--- config.mk ---
export PLATFORM = ihp-sg13g2
export DESIGN_NAME = sc_mul_seq_ctrl
export DESIGN_NICKNAME = d
export VERILOG_FILES = /design/src/rtl/sc_pkg.sv /design/src/rtl/cntwithen.sv /design/src/rtl/sc_mul_seq_ctrl.sv
export SDC_FILE = /design/constraint.sdc
export NUM_CORES = 1
export LEC_CHECK = 0
export ABC_AREA = 1
export BUFFER_PORTS_ARGS = -buffer_cell sg13g2_buf_2
export CAP_MARGIN = 20
export CORE_AREA = 25 25 121 124
export CTS_BUF_LIST = sg13g2_buf_16
export CTS_CLUSTER_SIZE = 7
export DETAILED_ROUTE_END_ITERATION = 8
export DIE_AREA = 0 0 146 149
export GPL_TIMING_DRIVEN = 0
export HOLD_SLACK_MARGIN = 0.15
export PLACE_DENSITY = 0.8
export SETUP_SLACK_MARGIN = 0.5
export SYNTH_ARGS = -nofsm -noshare
export SYNTH_HDL_FRONTEND = slang
export SYNTH_SLANG_ARGS = --single-unit
--- constraint.sdc ---
create_clock -name iClk -period 2.3 [get_ports iClk]
set_clock_uncertainty 0.1 [all_clocks]
set_input_delay 0.575 -clock iClk [delete_from_list [all_inputs] [get_ports iClk]]
set_output_delay 0.575 -clock iClk [all_outputs]
set_load 0.02 [all_outputs]
--- src/rtl/sc_pkg.sv ---
// Shared definitions for the stochastic-computing multiply sequencer.
package sc_pkg;

  localparam int STATE_W = 2;

  typedef enum logic [STATE_W-1:0] {
    IDLE  = 2'd0,
    CLEAR = 2'd1,
    RUN   = 2'd2,
    DONE  = 2'd3
  } state_e;

endpackage

--- src/rtl/cntwithen.sv ---
// Up-counter with synchronous clear (priority) and count enable.
module cntwithen #(
  parameter int WIDTH = 9
) (
  input  logic             iClk,
  input  logic             iRstN,
  input  logic             iEn,
  input  logic             iClr,
  output logic [WIDTH-1:0] oCnt
);

  logic [WIDTH-1:0] cnt_q, cnt_d;

  always_comb begin
    cnt_d = cnt_q;
    if (iClr)
      cnt_d = '0;
    else if (iEn)
      cnt_d = cnt_q + WIDTH'(1);
  end

  always_ff @(posedge iClk or negedge iRstN) begin
    if (!iRstN)
      cnt_q <= '0;
    else
      cnt_q <= cnt_d;
  end

  assign oCnt = cnt_q;

endmodule

--- src/rtl/sc_mul_seq_ctrl.sv ---
// Sequencer for one stochastic-computing multiply pass: clears/enables the RNGs,
// counts product ones and returns unipolar count and bipolar value via valid/ready.
module sc_mul_seq_ctrl
  import sc_pkg::*;
#(
  parameter int BITWIDTH = 8
) (
  input  logic                       iClk,
  input  logic                       iRstN,
  input  logic                       iStart,
  output logic                       oReady,
  input  logic [BITWIDTH:0]          iLen,
  input  logic                       iAbort,
  output logic                       oRngClr,
  output logic                       oRngEn,
  input  logic                       iBit,
  output logic                       oValid,
  input  logic                       iReady,
  output logic [BITWIDTH:0]          oOnes,
  output logic signed [BITWIDTH+1:0] oBipolar
);

  localparam int CW = BITWIDTH + 1;
  localparam int BW = BITWIDTH + 2;

  state_e               state_q, state_d;
  logic [CW-1:0]        len_q, len_d;
  logic signed [BW-1:0] bip_q, bip_d;
  logic [CW-1:0]        cyc_cnt;
  logic [CW-1:0]        ones_cnt;
  logic                 last_run;

  // 2*ones - L in two's complement; the doubled term may wrap but the difference is exact.
  function automatic logic signed [BW-1:0] to_bipolar(input logic [CW-1:0] ones,
                                                     input logic [CW-1:0] len);
    return $signed({ones, 1'b0}) - $signed({1'b0, len});
  endfunction

  cntwithen #(.WIDTH(CW)) u_cyc_cnt (
    .iClk  (iClk),
    .iRstN (iRstN),
    .iEn   (oRngEn),
    .iClr  (oRngClr),
    .oCnt  (cyc_cnt)
  );

  cntwithen #(.WIDTH(CW)) u_ones_cnt (
    .iClk  (iClk),
    .iRstN (iRstN),
    .iEn   (oRngEn & iBit),
    .iClr  (oRngClr),
    .oCnt  (ones_cnt)
  );

  assign last_run = (state_q == RUN) && (cyc_cnt == len_q - CW'(1));

  always_ff @(posedge iClk or negedge iRstN) begin
    if (!iRstN) begin
      state_q <= IDLE;
      len_q   <= '0;
      bip_q   <= '0;
    end else begin
      state_q <= state_d;
      len_q   <= len_d;
      bip_q   <= bip_d;
    end
  end

  always_comb begin
    state_d = state_q;
    len_d   = len_q;
    bip_d   = bip_q;
    case (state_q)
      IDLE: begin
        // Abort also suppresses a same-cycle start.
        if (iStart && !iAbort) begin
          state_d = CLEAR;
          len_d   = (iLen == '0) ? CW'(1 << BITWIDTH) : iLen;
        end
      end
      CLEAR: state_d = iAbort ? IDLE : RUN;
      RUN: begin
        if (iAbort)
          state_d = IDLE;
        else if (last_run) begin
          state_d = DONE;
          bip_d   = to_bipolar(ones_cnt + CW'(iBit), len_q);
        end
      end
      DONE: begin
        if (iAbort || iReady)
          state_d = IDLE;
      end
      default: state_d = IDLE;
    endcase
  end

  // Results are exposed only while valid so an aborted pass never leaks a partial count.
  always_comb begin
    oReady   = (state_q == IDLE);
    oRngClr  = (state_q == CLEAR);
    oRngEn   = (state_q == RUN);
    oValid   = (state_q == DONE);
    oOnes    = oValid ? ones_cnt : '0;
    oBipolar = oValid ? bip_q : '0;
  end

endmodule
--- ihp-sg13g2_excerpts/config.mk ---
# Some lines of ihp-sg13g2/config.mk
# A value set with ?= is a default, which the design's own settings replace.
export DONT_USE_CELLS += \
sg13g2_lgcp_1 \
sg13g2_sighold \
sg13g2_slgcp_1 \
sg13g2_dfrbp_2
export CORE_MARGIN ?= 17.5
export PLACE_DENSITY ?= 0.65
export MIN_ROUTING_LAYER    ?= Metal2
export MAX_ROUTING_LAYER    ?= Metal5
--- ihp-sg13g2_excerpts/tech.lef ---
# Some lines of ihp-sg13g2/lef/sg13g2_tech.lef
LAYER Metal1
  TYPE ROUTING ;
  DIRECTION HORIZONTAL ;
  PITCH 0.42 ;
  WIDTH 0.16 ;
END Metal1
LAYER Metal2
  TYPE ROUTING ;
  DIRECTION VERTICAL ;
  PITCH 0.48 ;
  WIDTH 0.20 ;
END Metal2
LAYER Metal3
  TYPE ROUTING ;
  DIRECTION HORIZONTAL ;
  PITCH 0.42 ;
  WIDTH 0.20 ;
END Metal3
LAYER Metal4
  TYPE ROUTING ;
  DIRECTION VERTICAL ;
  PITCH 0.48 ;
  WIDTH 0.20 ;
END Metal4
LAYER Metal5
  TYPE ROUTING ;
  DIRECTION HORIZONTAL ;
  PITCH 0.42 ;
  WIDTH 0.20 ;
END Metal5
# Some lines of ihp-sg13g2/lef/sg13g2_stdcell.lef
SITE CoreSite
  CLASS CORE ;
  SIZE 0.48 BY 3.78 ;
END CoreSite
--- ihp-sg13g2_excerpts/setRC.tcl ---
# Some lines of ihp-sg13g2/setRC.tcl
# Resistance in kohm and capacitance in pF, per um of wire. Final timing uses extracted values instead.
set_layer_rc -layer Metal2 -resistance 2.53519E-03 -capacitance 1.69121E-04
set_layer_rc -layer Metal3 -resistance 1.54329E-03 -capacitance 1.82832E-04
set_layer_rc -layer Metal4 -resistance 6.31424E-04 -capacitance 1.66454E-04
set_layer_rc -layer Metal5 -resistance 6.84051E-04 -capacitance 8.57431E-05
set_wire_rc -signal -resistance 2.07259E-03 -capacitance 1.73072E-04
set_wire_rc -clock -resistance 2.48603E-03 -capacitance 1.44812E-04
--- ihp-sg13g2_excerpts/cells.lib ---
/* Excerpt of the cell library that the flow read, with its values unchanged. Cells: for some kinds
   of gate, the type with the most total area after synthesis of run 1. Some cells of the worst
   setup path after layout of run 1 are included. Delay tables are given for some arcs of that path,
   cut to the rows and columns near its slews and loads. Where several tables fit an arc's edges,
   the slowest sets its delay; tables that set no delay on this path are left out. Further tables
   are examples, with their first few index points only. Everything else is left out. */
/* ihp-sg13g2/lib/sg13g2_stdcell_typ_1p20V_25C.lib */
library (sg13g2_stdcell_typ_1p20V_25C) {
  delay_model : table_lookup;
  capacitive_load_unit (1,pf);
  leakage_power_unit : "1pW";
  time_unit : "1ns";
  voltage_unit : "1V";
  nom_temperature : 25;
  nom_voltage : 1.2;
  operating_conditions (sg13g2_stdcell_typ_1p20V_25C) {
    process : 1;
    temperature : 25;
    voltage : 1.2;
  }
  power_lut_template (POWER_7x7ds1) {
    variable_1 : input_transition_time;
    variable_2 : total_output_net_capacitance;
  }
  lu_table_template (TIMING_DELAY_7x7ds1) {
    variable_1 : input_net_transition;
    variable_2 : total_output_net_capacitance;
  }
  power_lut_template (passive_POWER_7x1ds1) {
    variable_1 : input_transition_time;
  }
  cell (sg13g2_buf_2) {
    area : 9.072;
    pin (X) {
      direction : "output";
      function : "A";
      timing () {
        related_pin : "A";
        timing_sense : positive_unate;
        timing_type : combinational;
        cell_fall (TIMING_DELAY_7x7ds1) {
          index_1 ("0.0186, 0.0966");
          index_2 ("0.001, 0.0468, 0.078");
          values ( \
            "0.0610477, 0.122568, 0.157706", \
            "0.0973287, 0.160149, 0.195372" \
          );
        }
      }
    }
    pin (A) {
      direction : "input";
      capacitance : 0.00261926;
    }
  }
  cell (sg13g2_dfrbpq_1) {
    area : 48.9888;
    cell_leakage_power : 510.516;
    pin (Q) {
      direction : "output";
      function : "IQ";
    }
    pin (CLK) {
      direction : "input";
      capacitance : 0.00276968;
      internal_power () {
        rise_power (passive_POWER_7x1ds1) {
          index_1 ("0.0186, 0.0966, 0.174");
          values ( \
            "0.0110468, 0.0106605, 0.0106869" \
          );
        }
      }
    }
    pin (D) {
      direction : "input";
      capacitance : 0.00141962;
    }
    pin (RESET_B) {
      direction : "input";
      capacitance : 0.00508666;
    }
    ff (IQ,IQN) {
      clear : "RESET_B'";
      clocked_on : "CLK";
      next_state : "D";
    }
  }
  cell (sg13g2_nand2_1) {
    area : 7.2576;
    cell_leakage_power : 81.2456;
    pin (Y) {
      direction : "output";
      function : "!(A*B)";
      timing () {
        related_pin : "A";
        timing_sense : negative_unate;
        timing_type : combinational;
        cell_fall (TIMING_DELAY_7x7ds1) {
          index_1 ("0.0186, 0.0966");
          index_2 ("0.001, 0.0234");
          values ( \
            "0.0301493, 0.124142", \
            "0.0529312, 0.165599" \
          );
        }
      }
      timing () {
        related_pin : "B";
        timing_sense : negative_unate;
        timing_type : combinational;
        cell_fall (TIMING_DELAY_7x7ds1) {
          index_1 ("0.0186, 0.0966, 0.174");
          index_2 ("0.001, 0.0234");
          values ( \
            "0.0350609, 0.128175", \
            "0.0596944, 0.16506", \
            "0.0739712, 0.196359" \
          );
        }
      }
      internal_power () {
        related_pin : "B";
        rise_power (POWER_7x7ds1) {
          index_1 ("0.0186, 0.0966");
          index_2 ("0.001, 0.0234, 0.039");
          values ( \
            "0.00191815, 0.00206323, 0.00203896", \
            "0.00176814, 0.00192937, 0.00193448" \
          );
        }
      }
    }
    pin (A) {
      direction : "input";
      capacitance : 0.00288593;
    }
    pin (B) {
      direction : "input";
      capacitance : 0.00297812;
    }
  }
  cell (sg13g2_nand3_1) {
    area : 9.072;
    pin (Y) {
      direction : "output";
      function : "!(A*B*C)";
      timing () {
        related_pin : "A";
        timing_sense : negative_unate;
        timing_type : combinational;
        cell_rise (TIMING_DELAY_7x7ds1) {
          index_1 ("0.0186, 0.0966");
          index_2 ("0.001, 0.0234, 0.039");
          values ( \
            "0.0256186, 0.0893872, 0.132626", \
            "0.0492942, 0.132368, 0.176997" \
          );
        }
      }
      timing () {
        related_pin : "B";
        timing_sense : negative_unate;
        timing_type : combinational;
        cell_fall (TIMING_DELAY_7x7ds1) {
          index_1 ("0.0186, 0.0966");
          index_2 ("0.001, 0.0234");
          values ( \
            "0.0533148, 0.188643", \
            "0.0793009, 0.223065" \
          );
        }
      }
    }
    pin (A) {
      direction : "input";
      capacitance : 0.00287977;
    }
    pin (B) {
      direction : "input";
      capacitance : 0.00300949;
    }
    pin (C) {
      direction : "input";
      capacitance : 0.00297917;
    }
  }
  cell (sg13g2_o21ai_1) {
    area : 9.072;
    cell_leakage_power : 126.64;
    pin (Y) {
      direction : "output";
      function : "!((A1+A2)*B1)";
      timing () {
        related_pin : "B1";
        timing_sense : negative_unate;
        timing_type : combinational;
        when : "(!A1 * A2)";
        cell_rise (TIMING_DELAY_7x7ds1) {
          index_1 ("0.0186, 0.0966");
          index_2 ("0.001, 0.0234");
          values ( \
            "0.0262113, 0.103863", \
            "0.049992, 0.147256" \
          );
        }
      }
    }
    pin (A1) {
      direction : "input";
      capacitance : 0.00337155;
    }
    pin (A2) {
      direction : "input";
      capacitance : 0.0033406;
    }
    pin (B1) {
      direction : "input";
      capacitance : 0.00320963;
    }
  }
}
; ---- Word-level counts from Yosys, hierarchy flattened
; Cells that the tools add are included.
[op_classes]
add_sub_neg = 5
bitwise_logic = 2
eq_ne = 7
n_mux = 13
reduce_logical = 11
[op_table]
columns = op, count
row1 = $mux W9, 6
row2 = $add A9 B1 Y9 const B, 2
row3 = $mux W10, 1
row4 = $mux W2, 5
row5 = $sub A10 B10 Y10, 1
row6 = $add A9 B1 Y9, 1
row7 = $eq A9 B9 Y1, 1
row8 = $logic_not A9 Y1, 1
row9 = $sub A9 B1 Y9 const B, 1
row10 = $pmux W2 S4, 1
row11 = $reduce_and A3 Y1, 2
row12 = $eq A2 B2 Y1 const B, 2
row13 = $ne A2 B1 Y1 const B, 2
row14 = $reduce_bool A2 Y1, 2
row15 = $ne A3 B2 Y1 const B, 1
row16 = $eq A2 B1 Y1 const B, 1
row17 = $logic_and A1 B1 Y1, 2
row18 = $logic_not A2 Y1, 1
row19 = $reduce_and A2 Y1, 1
row20 = $and A1 B1 Y1, 1
row21 = $logic_not A1 Y1, 1
row22 = $logic_or A1 B1 Y1, 1
row23 = $not A1 Y1, 1
[totals]
elab_cells = 43
inputBits = 15
reg_bits = 39
output_inout_bits = 23

; ---- Depth between registers and ports, before layout
; Gate-level depths: netlist of run 1.
[logic_depth]
depth_word = 6
ltp_mapped = 19
mapped_depth_nobuf = 19

; ---- By module
; Synthesis of run 1 repeated with hierarchy kept, for this count alone.
[unflattened]
hier_cells = 366
hier_area_um2 = 4692.0
[by_module_without_submodules]
columns = mod, area_per_inst_um2, n_inst, cells_each
row1 = sc_mul_seq_ctrl, 3106.3, 1, 266
row2 = cntwithen, 792.9, 2, 50

; ---- Worst setup path before layout of run 1
; No wires, ideal clock.
[synth_path]
path_kind = input to register
from = in iBit
to = reg bip_q[9]
t_required_ns = 2.083
cell_stages = 15
t_arrival_ns = 1.663
setup_ns = 0.117
path_slack_ns = 0.421
path_cell_list = buf_8 -> nand3_1 -> nand3_1 -> nand2_1 -> o21ai_1 -> nand2_1 -> nand3_1 -> nand3_1 -> nand3_1 -> nand3_1 -> nand2_1 -> nand2_1 -> nand2_1 -> nand3_1 -> nand2_1
[synth_between]
elab_chain_cells = 2
[synth_lines]
columns = item, line_no
row1 = "start, declared", sc_mul_seq_ctrl.sv:16  ; input logic iBit,
row2 = $add A9 B1 Y9, sc_mul_seq_ctrl.sv:87  ; bip_d = to_bipolar(ones_cnt + CW'(iBit), len_q);
row3 = $sub A10 B10 Y10, sc_mul_seq_ctrl.sv:36  ; return $signed({ones, 1'b0}) - $signed({1'b0, len});
row4 = "end signal, assigned", sc_mul_seq_ctrl.sv:65  ; bip_q <= bip_d;
row5 = "end, declared", sc_mul_seq_ctrl.sv:28  ; logic signed [BW-1:0] bip_q, bip_d;
; No other way between the ends.
; A chain may end at the register's enable or synchronous reset.

; ---- Worst setup path after layout of run 1
; Ends and elaborated chain as after synthesis.

; ---- The excerpt's cells in the synthesized netlist of run 1
[synth_cell_usage]
columns = cell, count, total_area_um2
row1 = dfrbpq_1, 39, 1910.6
row2 = nand2_1, 65, 471.7
row3 = o21ai_1, 33, 299.4
row4 = nand3_1, 17, 154.2
row5 = other types (20), 186, 1685.6
row6 = all cells, 340, 4521.5

; ---- Worst setup path after layout of run 1, arc by arc
; With extracted wires. A load is pins plus wire; the timer also models wire resistance, so a delay can differ from the table's value at that load.
[layout_path_start]
path_kind = input to register
input_arrival_ns = 0.5750
[layout_arcs]
columns = cell, pins, edges, input_wire_delay_ns, input_slew_ns, fanout, load_cap_pF, cell_delay_ns, t_out_ns
row1 = buf_16, A->X, fall->fall, 0.0002, 0.0004, 3, 0.0328, 0.0601, 0.6353
row2 = buf_16, A->X, fall->fall, 0.0002, 0.0213, 3, 0.0127, 0.0665, 0.7019
row3 = nand3_1, C->Y, fall->rise, 0.0001, 0.0185, 4, 0.0164, 0.0756, 0.7776
row4 = nand3_1, B->Y, rise->fall, 0.0002, 0.0889, 2, 0.0111, 0.1412, 0.9190
row5 = buf_1, A->X, fall->fall, 0.0001, 0.1157, 1, 0.0048, 0.1000, 1.0191
row6 = buf_2, A->X, fall->fall, 0.0000, 0.0277, 1, 0.0082, 0.0749, 1.0941
row7 = o21ai_1, B1->Y, fall->rise, 0.0002, 0.0257, 2, 0.0088, 0.0560, 1.1503
row8 = nand2_1, B->Y, rise->fall, 0.0000, 0.1216, 2, 0.0089, 0.1035, 1.2538
row9 = nand3_1, A->Y, fall->rise, 0.0001, 0.0705, 2, 0.0086, 0.0674, 1.3212
row10 = nand3_1, A->Y, rise->fall, 0.0001, 0.0572, 2, 0.0058, 0.0869, 1.4082
row11 = nand3_1, A->Y, fall->rise, 0.0000, 0.0776, 2, 0.0073, 0.0657, 1.4739
row12 = nand3_1, A->Y, rise->fall, 0.0000, 0.0617, 3, 0.0099, 0.1144, 1.5884
row13 = nand2_1, A->Y, fall->rise, 0.0001, 0.1060, 2, 0.0093, 0.0778, 1.6662
row14 = nand2_1, A->Y, rise->fall, 0.0001, 0.0613, 1, 0.0032, 0.0531, 1.7194
row15 = nand2_1, A->Y, fall->rise, 0.0000, 0.0381, 1, 0.0035, 0.0358, 1.7553
row16 = nand3_1, A->Y, rise->fall, 0.0000, 0.0341, 1, 0.0037, 0.0659, 1.8212
row17 = nand2_1, A->Y, fall->rise, 0.0000, 0.0587, 1, 0.0019, 0.0366, 1.8578
[layout_capture]
t_arrival_ns = 1.8578
t_required_ns = 2.2457
path_slack_ns = 0.3879

==> summary.md, run 1 <==
| Metric | Value |
|---|---|
| Status | `complete, no violations` |
| Diodes inserted | `0` |
| Vias per std cell | `5.69` |
| Gr usage total | `5.91%` |
| Post-synth top area share | `42.3%` |
| Syn-to-layout area delta | `28.4%` |
| Num CTS Buffers | `9` |
| Peak Freq | `0.523 GHz` |
| Hold Crit Start | `bip_q[1]$_DFFE_PN0P_` |
| Critical path cell sequence | `buf_16, buf_16, nand3_1, nand3_1, buf_1, buf_2, o21ai_1, nand2_1, nand3_1, nand3_1, nand3_1, nand3_1, nand2_1, nand2_1, nand2_1, nand3_1, nand2_1` |
| I/O Buffers | `36` |
| Width of the die | `146 um` |
| # IOs | `38` |
| Pre-antenna DRT Iters | `4` |
| Hold Path Cell Cnt | `2` |
| FF-to-FF Start | `u_ones_cnt.oCnt[0]$_DFFE_PN0P_` |
| Vias in the first global route | `2371` |
| Cell count after placement | `389` |
| Register area | `0.00192 mm2` |
| Max-fanout violation count | `0` |
| Congestion Overflow GR | `0` |
| CP Capture Type | `register` |
| Finished Layout Cells | `441` |
| Startpoint class of the critical path | `input port` |
| Register area share after synthesis | `42.3%` |
| First-pass GRT wire length | `14400 um` |
| Syn nets | `355` |
| H-Tree Depth | `3` |
| Worst path slowest cell | `nand3_1` |
| Cell area after synthesis | `0.00452 mm2` |
| Sum Neg Setup Slack | `0 ns` |
| Setup violators final | `0` |
| Max transition margin | `86.8%` |
| Mapped Avg Cell Area | `13.3 um2` |
| Yosys warning total | `1` |
| Ys flop type | `dfrbpq_1` |
| WL per Instance | `21.0 um` |
| Critical Path RT | `2.25 ns` |
| P_leak | `0.240 uW` |
| Final period util | `83.1%` |
| Initial antenna violation count | `0` |
| Clock latency on the worst-skew pair | `0.16 ns` |
| CTS sink count | `39` |
| Peak VDD IR | `4.40 mV` |
| Tap cells | `0` |
| Dpl cell area | `0.00496 mm2` |
| Full die area | `0.0218 mm2` |
| R2r setup slk | `0.48 ns` |
| Max Cap Viol | `0` |
| Layout Utilization | `64.3%` |
| Multi-input logic area | `0.00233 mm2` |
| Final instance area | `0.00581 mm2` |
| WS Path Type | `input port to register` |
| Pwr/cell area | `507 mW/mm2` |
| Share of layout cells above drive strength 1 | `18.8%` |
| Yosys reg bits | `39` |
| Fillers | `465` |
| Detail Route Antenna Nets | `0` |
| Largest net degree at the start of global routing | `9` |
| R2R cell count | `15` |
| Synth Instances | `340` |
| Clock transition time at the flip-flop clock pins of the worst setup and hold paths | `0.02 ns` |
| HPWL Detailed | `6900 um` |
| Fin. max-slew vios | `0` |
| Worst Hold Class | `register to register` |
| Slew @ Worst Pin | `0.331 ns` |
| Core area | `0.00903 mm2` |
| Min Tclk post-route | `1.91 ns` |
| Terminus of the critical flop-to-flop path | `bip_q[9]$_DFFE_PN0P_` |
| Worst-path fanout max | `4` |
| # rows | `25` |
| Vias | `2509` |
| Final #Nets | `457` |
| Gp weighted congestion | `0.517` |
| Post-synth top area cell | `dfrbpq_1` |
| Clk buf depth | `2` |
| DRC Markers | `0` |
| Synth unique cells | `24` |
| Root Driver | `buf_16` |
| Final Hold Viols | `0` |
| Total Wirelength | `9270 um` |
| WP data arrival | `1.86 ns` |
| CTS tree | `done` |
| Worst Hold End | `bip_q[1]$_DFFE_PN0P_` |
| Commonest non-fill, non-tap cells in the layout | `nand2_1 (61), buf_1 (53), inv_1 (43), buf_2 (38), dfrbpq_1 (36)` |
| Crit-path max cell delay | `0.14 ns` |
| Most common cell after layout, fill and taps aside | `nand2_1` |
| Unrepaired setup endpoints after global routing | `true` |
| Ranking of synthesized cells by area | `dfrbpq_1 (42%), nand2_1 (10%), o21ai_1 (6.6%)` |
| Chip Height | `149 um` |
| DR iter-0 viols | `202` |
| Most used cell, CP | `nand3_1` |
| Initial Util | `50.1%` |
-- flip-flops by register name, summed over array words and instances (netlist names) --
signal / count
state_q: 2
u_cyc_cnt.oCnt: 9
len_q: 9
u_ones_cnt.oCnt: 9
bip_q: 10
-- synth_stat cells (4+ instances only) --
cell and n:
a21o_1 4, a21oi_1 19, dfrbpq_1 39, inv_1 43
nand2_1 65, nand2b_1 4, nand3_1 17, nand4_1 4
nor2_1 34, nor2_2 5, nor2b_1 21, nor3_1 10
o21ai_1 33, xnor2_1 19, xor2_1 6
-- timing repair --
item,CTS,global route
pin swaps,16,13
hold endpoints to repair,0,0
setup buffers,29,13
hold buffers,0,0
gates resized for setup,13,13
endpoints found under the setup margin,11,15
-- per-layer routing --
| layer | vias to the layer above | wire length, um | track usage [%] |
|---|---|---|---|
| Metal5 | - | 12 | 0 |
| Metal4 | 2 | 546 | 0 |
| Metal3 | 91 | 3680 | 8.39 |
| Metal2 | 1101 | 5030 | 16.3 |
| Metal1 | 1315 | - | - |
-- kinds of logic (layout without fill, tap and decap cells) --
family | Yosys count | after routing | synth area share, %
buffers and inverters | 52 | 153 | 7.42
xor gates and xnor gates | 25 | 25 | 8.03
DFF | 39 | 39 | 42.3
and+or+nand+nor | 167 | 167 | 30.4
AOI/OAI and AO/OA | 57 | 57 | 11.9
-- power breakdown --
part,internal (uW),switching (uW)
sequential,1130,96.3
clock,568,215
combinational,420,517
-- how the worst max path moves through the flow --
stage,startpoint,end,slack [ns],cells after the start
6_report,iBit,bip_q[9]$_DFFE_PN0P_,0.39,17
5_1_grt,iBit,bip_q[9]$_DFFE_PN0P_,0.24,17
4_1_cts,iBit,bip_q[9]$_DFFE_PN0P_,0.48,16
3_5_place_dp,iBit,bip_q[9]$_DFFE_PN0P_,0.1,16
3_3_place_gp,iBit,bip_q[9]$_DFFE_PN0P_,0.31,15
2_1_floorplan,iBit,bip_q[9]$_DFFE_PN0P_,0.44,15
-- worst max-delay path, delay by kind of cell --
family	cells	cell delay, ns
and+or+nand+nor	12	0.94
buffers and inverters	4	0.30
AOI/OAI and AO/OA	1	0.06
-- cell type report --
class | instances | share of cell area [%]
timing repair buffer | 91 | 13.5
clock buffer | 9 | 7.03
multi-input combinational | 249 | 40.2
buffer | 5 | 1.56
sequential | 39 | 33.0
clock inverter | 1 | 0.0938
inverter | 47 | 4.69
-- metrics by stage --
stage / setup WS [ns] / power (uW) / hold slack, ns
after floorplan: 0.437 / 1780 / 0.165
final: 0.388 / 2940 / 0.182
after global placement: 0.308 / 1930 / 0.176
after CTS: 0.482 / 2870 / 0.186
after detailed placement: 0.0952 / 1970 / 0.180
after global routing: 0.244 / 3100 / 0.198
No activity file was read; power rests on OpenSTA's default activity.
==> run 2: changes to the inputs <==
Settings changed: PLACE_DENSITY 0.8 to 0.83.
Clock period 2.3 ns to 1.6 ns, I/O delays scaled along.
==> run 2 against run 1 <==
Effect of this change: the run now ends with negative setup slack unresolved; global-route usage is 1.7 points higher; critical path depth up 1; via count up 30%; first-iteration DRC count rose by 100%; routed wire length up 61%; flip-flop and latch count did not move; worst setup slack worse by 0.85 ns; critical path type unchanged.
==> summary.md, run 2 (synthesis results as in run 1) <==
| Metric | Value |
|---|---|
| Width of the die | `146 um` |
| Pre-antenna DRT Iters | `5` |
| Status | `complete, but fails checks` |
| Multi-input logic area | `0.00255 mm2` |
| Net switching power | `1630 uW` |
| Cell count after placement | `389` |
| Share of layout cells above drive strength 1 | `37.3%` |
| P_leak | `0.199 uW` |
| Pwr Total | `5070 uW` |
| Setup violators final | `13` |
| Final #Nets | `516` |
| WL Metal4 | `2460 um` |
| Clock share of power | `23.2%` |
| Peak Freq | `0.484 GHz` |
| Root Driver | `buf_16` |
| Most common cell after layout, fill and taps aside | `buf_1` |
| Gp weighted congestion | `0.502` |
| WS Path Type | `input port to register` |
| Clk buf depth | `2` |
| Unrepaired setup endpoints after global routing | `true` |
| Max-fanout violation count | `0` |
| Congestion Overflow GR | `0` |
| DR iter-0 viols | `403` |
| Chip Height | `149 um` |
| Seq pwr share | `35.4%` |
| Failing checks | `negative setup slack` |
| Num CTS Buffers | `9` |
| Fillers | `287` |
| Worst Hold Class | `register to register` |
| Initial antenna violation count | `0` |
| Largest register FFs | `10` |
| Vias per std cell | `6.45` |
| Commonest non-fill, non-tap cells in the layout | `buf_1 (75), nand2_1 (45), buf_2 (39), inv_1 (34), o21ai_1 (33)` |
| Initial Util | `50.1%` |
| Peak VDD IR | `8.65 mV` |
| Pwr/cell area | `695 mW/mm2` |
| Syn-to-layout area delta | `61.5%` |
| Max Cap Viol | `0` |
| Largest register by flop count | `bip_q` |
| Final period util | `129%` |
| Wire length on Metal2 | `7220 um` |
| I/O Buffers | `36` |
| Net Sw Frac | `32.1%` |
| Total Wirelength | `14900 um` |
| Diodes inserted | `0` |
| First-pass GRT wire length | `18200 um` |
| CTS sink count | `39` |
| Gr usage total | `7.59%` |
| Core area | `0.00903 mm2` |
| Startpoint class of the critical path | `input port` |
| HPWL Detailed | `7260 um` |
| Finished Layout Cells | `504` |
| P_int | `3450 uW` |
| Detail Route Antenna Nets | `0` |
| Clock latency on the worst-skew pair | `0.17 ns` |
| DRC Markers | `0` |
| # rows | `25` |
| Fin. max-slew vios | `0` |
| Final setup margin | `-0.465 ns` |
| Most used cell, CP | `buf_1` |
| Worst path slowest cell | `o21ai_1` |
| WP data arrival | `2.00 ns` |
| # IOs | `38` |
| DR top layer | `Metal5` |
| Final Hold Viols | `0` |
| Critical path cell sequence | `buf_16, buf_16, nand3_1, nand3_1, nand2_2, o21ai_1, buf_1, buf_1, buf_1, buf_1, buf_1, buf_1, buf_1, buf_1, buf_1, buf_1, xnor2_1, o21ai_1` |
| Min Tclk post-route | `2.06 ns` |
| Worst-path fanout max | `4` |
| Tap cells | `0` |
| Max transition margin | `89.2%` |
| Part of the power in combinational logic | `41.4%` |
| Vias | `3251` |
| Vias in the first global route | `2754` |
| CP Capture Type | `register` |
| DR WL Metal3 | `5190 um` |
| Hold_buf cts | `0` |
| CTS tree | `done` |
| Register area | `0.00192 mm2` |
| Largest net degree at the start of global routing | `9` |
| H-Tree Depth | `3` |
| WL per Instance | `29.6 um` |
| Full die area | `0.0218 mm2` |
| Crit-path max cell delay | `0.19 ns` |
| Clock transition time at the flip-flop clock pins of the worst setup and hold paths | `0.02 ns` |
| Critical Path RT | `1.54 ns` |
| Slew @ Worst Pin | `0.270 ns` |
==> run 2: cell types whose count changed in the layout (fill, tap and decap cells not counted), moves of 7 or more <==
| cell | before | now |
|---|---|---|
| nor3_1 | 10 | 3 |
| inv_2 | 3 | 14 |
| inv_1 | 43 | 34 |
| buf_1 | 53 | 75 |
| nor3_2 | 2 | 9 |
| nor2_2 | 8 | 24 |
| nand2_2 | 7 | 23 |
| buf_16 | 11 | 19 |
| buf_8 | 1 | 31 |
| nor2b_2 | 1 | 9 |
| nand2_1 | 61 | 45 |
| nor2_1 | 31 | 15 |
| nor2b_1 | 20 | 12 |
==> run 2: final timing paths <==
kind / start / end / slack [ns] / depth (start not counted)
max: iBit / bip_q[3]$_DFFE_PN0P_ / -0.46 / 18
max reg2reg: u_ones_cnt.oCnt[1]$_DFFE_PN0P_ / bip_q[3]$_DFFE_PN0P_ / -0.35 / 18
max in group asynchronous: iRstN / len_q[2]$_DFFE_PN0P_ / 0.54 / 3
min: bip_q[9]$_DFFE_PN0P_ / bip_q[9]$_DFFE_PN0P_ / 0.19 / 2
min reg2reg: bip_q[9]$_DFFE_PN0P_ / bip_q[9]$_DFFE_PN0P_ / 0.19 / 2
min in group asynchronous: iRstN / bip_q[9]$_DFFE_PN0P_ / 0.51 / 2
==> run 2: stage by stage <==
step / worst slack (ns) / hold WS (ns) / util, % / setup TNS [ns] / area [um2]
after CTS: -0.156 / 0.186 / 72.9 / -1.17 / 6580
after detailed placement: -0.583 / 0.180 / 55.8 / -4.14 / 5040
after global placement: -0.236 / 0.176 / 54.8 / -1.61 / 4940
final: -0.465 / 0.192 / 80.9 / -3.99 / 7300
after floorplan: -0.0874 / 0.165 / - / -0.122 / 4620
after global routing: -0.524 / 0.206 / 80.9 / -4.99 / 7300
==> run 2: metal layers <==
metal	up-vias	global-route usage (%)
Metal1	1437	-
Metal2	1504	20.7
Metal4	4	1.12
Metal3	306	10.1
Metal5	-	0
==> run 2: worst max-delay path, delay by kind of cell <==
family / cells / cell delay [ns]
AO/OA/AOI/OAI: 2 / 0.28
AND/OR/NAND/NOR: 3 / 0.34
buffers and inverters: 12 / 0.91
XOR/XNOR: 1 / 0.07
==> run 2: cell type report <==
type                    instances  area share (%)
repair buffers                150            26.3
clock inverters                 5           0.373
plain buffers                   5            2.21
multi-input cells             249            34.9
flip-flops and latches         39            26.3
clock buffers                   9            5.59
inverters                      47            4.25
==> run 2: timing repair <==
action | CTS | global route
gates resized for setup | 91 | 69
setup buffers | 62 | 39
pin swaps | 33 | 29
setup endpoints to repair | 57 | 63
==> run 2: power groups by stage <==
stage | sequential [uW] | clock [uW] | combinational [uW]
5_1_grt | 1810 | 1230 | 2210
2_1_floorplan | 1730 | 0 | 849
3_3_place_gp | 1770 | 0 | 1040
3_5_place_dp | 1780 | 0 | 1110
4_1_cts | 1780 | 1170 | 1540
6_report | 1790 | 1180 | 2100
==> run 3: changes to the inputs <==
Settings changed: CORE_AREA 25 25 121 124 to 18 18 114 117, DIE_AREA 0 0 146 149 to 0 0 132 135.
==> run 3 against run 2 <==
Effect of this change: the flow still finishes with violations (negative setup slack); sequential share of layout area fell by 0.78 points; total power rose by 1.9%; sequential power barely moved; utilization rose by 2.5 points; count of clock-buffer cells in the layout did not move; worst hold slack improved by 0.0069 ns; worst setup slack got worse by 0.018 ns; critical path type unchanged; largest cell class unchanged; largest power group unchanged; highest routed layer unchanged.
==> summary.md, run 3 (synthesis results as in run 1) <==
| Metric | Value |
|---|---|
| Final instance area | `0.00753 mm2` |
| Family with the most delay on the worst path | `simple AND/OR/NAND/NOR gates` |
| Largest register by flop count | `bip_q` |
| WL Metal4 | `2540 um` |
| P_int | `3540 uW` |
| Core area | `0.00903 mm2` |
| Congestion Overflow GR | `0` |
| Tap cells | `0` |
| Peak VDD IR | `11.0 mV` |
| WP data arrival | `2.02 ns` |
| Net switching power | `1630 uW` |
| Full die area | `0.0178 mm2` |
| Pwr Total | `5170 uW` |
| Failing checks | `negative setup slack` |
| Initial Util | `50.1%` |
| Fin. max-slew vios | `0` |
| Share of layout cells above drive strength 1 | `35.2%` |
| Clock latency on the worst-skew pair | `0.16 ns` |
| Max Cap Viol | `0` |
| Clk buf depth | `2` |
| Clock share of power | `23.1%` |
| Cell count after placement | `389` |
| Gp weighted congestion | `0.475` |
| Dpl cell area | `0.00504 mm2` |
| Unrepaired setup endpoints after global routing | `true` |
| Final #Nets | `532` |
| Final period util | `130%` |
| H-Tree Depth | `3` |
| Layout Utilization | `83.4%` |
| Detail Route Antenna Nets | `0` |
| Finished Layout Cells | `522` |
| Worst path bufs/invs | `8` |
| Worst path slowest cell | `nand3_1` |
| Most common cell after layout, fill and taps aside | `buf_1` |
| Vias in the first global route | `2880` |
| Largest register FFs | `10` |
| Total Wirelength | `15300 um` |
| Wire length on Metal2 | `7380 um` |
| Setup WS pre-CTS | `-0.553 ns` |
| Pre-antenna DRT Iters | `4` |
| Startpoint class of the critical path | `input port` |
| Worst-path fanout max | `4` |
| Final setup margin | `-0.483 ns` |
| # rows | `25` |
| Part of the power in combinational logic | `42.6%` |
| WL per Instance | `29.3 um` |
| Syn-to-layout area delta | `66.5%` |
| Critical path cell sequence | `buf_16, buf_16, nand3_1, buf_1, nand2_1, a21oi_1, nor2b_1, nand2_1, nand3_1, nand3_1, buf_1, buf_1, buf_1, buf_1, buf_1, nand2_2, xor2_1, o21ai_1` |
| Setup violators final | `14` |
| DR iter-0 viols | `383` |
| Initial antenna violation count | `0` |
| Max transition margin | `90.0%` |
| Crit-path max cell delay | `0.15 ns` |
| # IOs | `38` |
| Most used cell, CP | `buf_1` |
| Worst Hold Class | `register to register` |
| I/O Buffers | `36` |
| Num CTS Buffers | `9` |
| Clock transition time at the flip-flop clock pins of the worst setup and hold paths | `0.02 ns` |
| Fillers | `271` |
| Status | `complete, but fails checks` |
| Diodes inserted | `0` |
| CP Capture Type | `register` |
| Net Sw Frac | `31.6%` |
| Vias per std cell | `6.49` |
| Hold_buf cts | `0` |
| Final Hold Viols | `0` |
| HPWL Detailed | `6670 um` |
| Vias | `3388` |
| Width of the die | `132 um` |
| Slew @ Worst Pin | `0.251 ns` |
| Root Driver | `buf_16` |
| CTS sink count | `39` |
| P_leak | `0.192 uW` |
| DRC Markers | `0` |
| DR WL Metal3 | `5350 um` |
| Commonest non-fill, non-tap cells in the layout | `buf_1 (89), nand2_1 (47), buf_2 (39), inv_1 (36), o21ai_1 (33)` |
| Max-fanout violation count | `0` |
| Seq pwr share | `34.3%` |
| First-pass GRT wire length | `19700 um` |
| Pwr/cell area | `686 mW/mm2` |
| Critical Path RT | `1.54 ns` |
| Largest net degree at the start of global routing | `9` |
| CTS tree | `done` |
| Chip Height | `135 um` |
| WS Path Type | `input port to register` |
| Peak Freq | `0.480 GHz` |
| Gr usage total | `10.0%` |
| Min Tclk post-route | `2.08 ns` |
-- run 3: cell count changes in the layout (fill, tap and decap cells not counted), moves of 3 or more --
cell     before  now
buf_1        75   89
buf_16       19   24
buf_8        31   26
inv_2        14   10
inv_4         3    7
a21oi_1      10   13
a21oi_2       9    6
-- run 3: cell type report --
type,count,area (um2),area share (%)
inverters,47,325,4.31
repair buffers,166,2120,28.1
multi-input cells,249,2510,33.3
plain buffers,5,205,2.72
clock inverters,7,38.1,0.506
flip-flops and latches,39,1930,25.6
clock buffers,9,408,5.42
-- run 3: power groups by stage --
stage / clock network (uW) / registers (uW) / logic, uW
6_report: 1190 / 1770 / 2200
5_1_grt: 1240 / 1790 / 2310
4_1_cts: 1180 / 1760 / 1630
3_5_place_dp: 0 / 1780 / 1100
3_3_place_gp: 0 / 1770 / 1040
2_1_floorplan: 0 / 1730 / 849
-- run 3: worst reg2reg max path: cells and delay by family (launching register included) --
family | cells | stage delay, ns
compound gates | 2 | 0.26
xor+xnor | 1 | 0.12
buf+inv | 6 | 0.47
flops | 1 | 0.21
simple gates | 9 | 0.70
-- run 3: metrics by stage --
| stage | setup TNS, ns | hold WS (ns) |
|---|---|---|
| 2_1_floorplan | -0.122 | 0.165 |
| 3_3_place_gp | -1.61 | 0.176 |
| 3_5_place_dp | -3.71 | 0.180 |
| 4_1_cts | -0.748 | 0.186 |
| 5_1_grt | -5.40 | 0.217 |
| 6_report | -4.75 | 0.199 |
-- run 3: what timing repair did --
action,CTS,global route
gates resized for setup,93,67
pin swaps,29,32
setup endpoints to repair,56,67
setup buffers,85,32
-- run 3: routing by layer --
layer | global-route usage (%) | share of wire [%] | vias up
Metal2 | 28.2 | 48 | 1583
Metal1 | - | - | 1480
Metal3 | 12.3 | 35 | 316
Metal4 | 2.18 | 17 | 9
Metal5 | 0 | 0.16 | -
-- run 3: path summary, 6_finish.rpt --
path | from | endpoint | slack [ns] | cells past startpoint
min in group asynchronous | iRstN | state_q[0]$_DFFE_PN0P_ | 0.53 | 2
min reg2reg | bip_q[6]$_DFFE_PN0P_ | bip_q[6]$_DFFE_PN0P_ | 0.20 | 2
max reg2reg | u_ones_cnt.oCnt[0]$_DFFE_PN0P_ | bip_q[6]$_DFFE_PN0P_ | -0.39 | 18
max in group asynchronous | iRstN | u_ones_cnt.oCnt[3]$_DFFE_PN0P_ | 0.53 | 3
min | bip_q[6]$_DFFE_PN0P_ | bip_q[6]$_DFFE_PN0P_ | 0.20 | 2
max | iBit | bip_q[6]$_DFFE_PN0P_ | -0.48 | 18
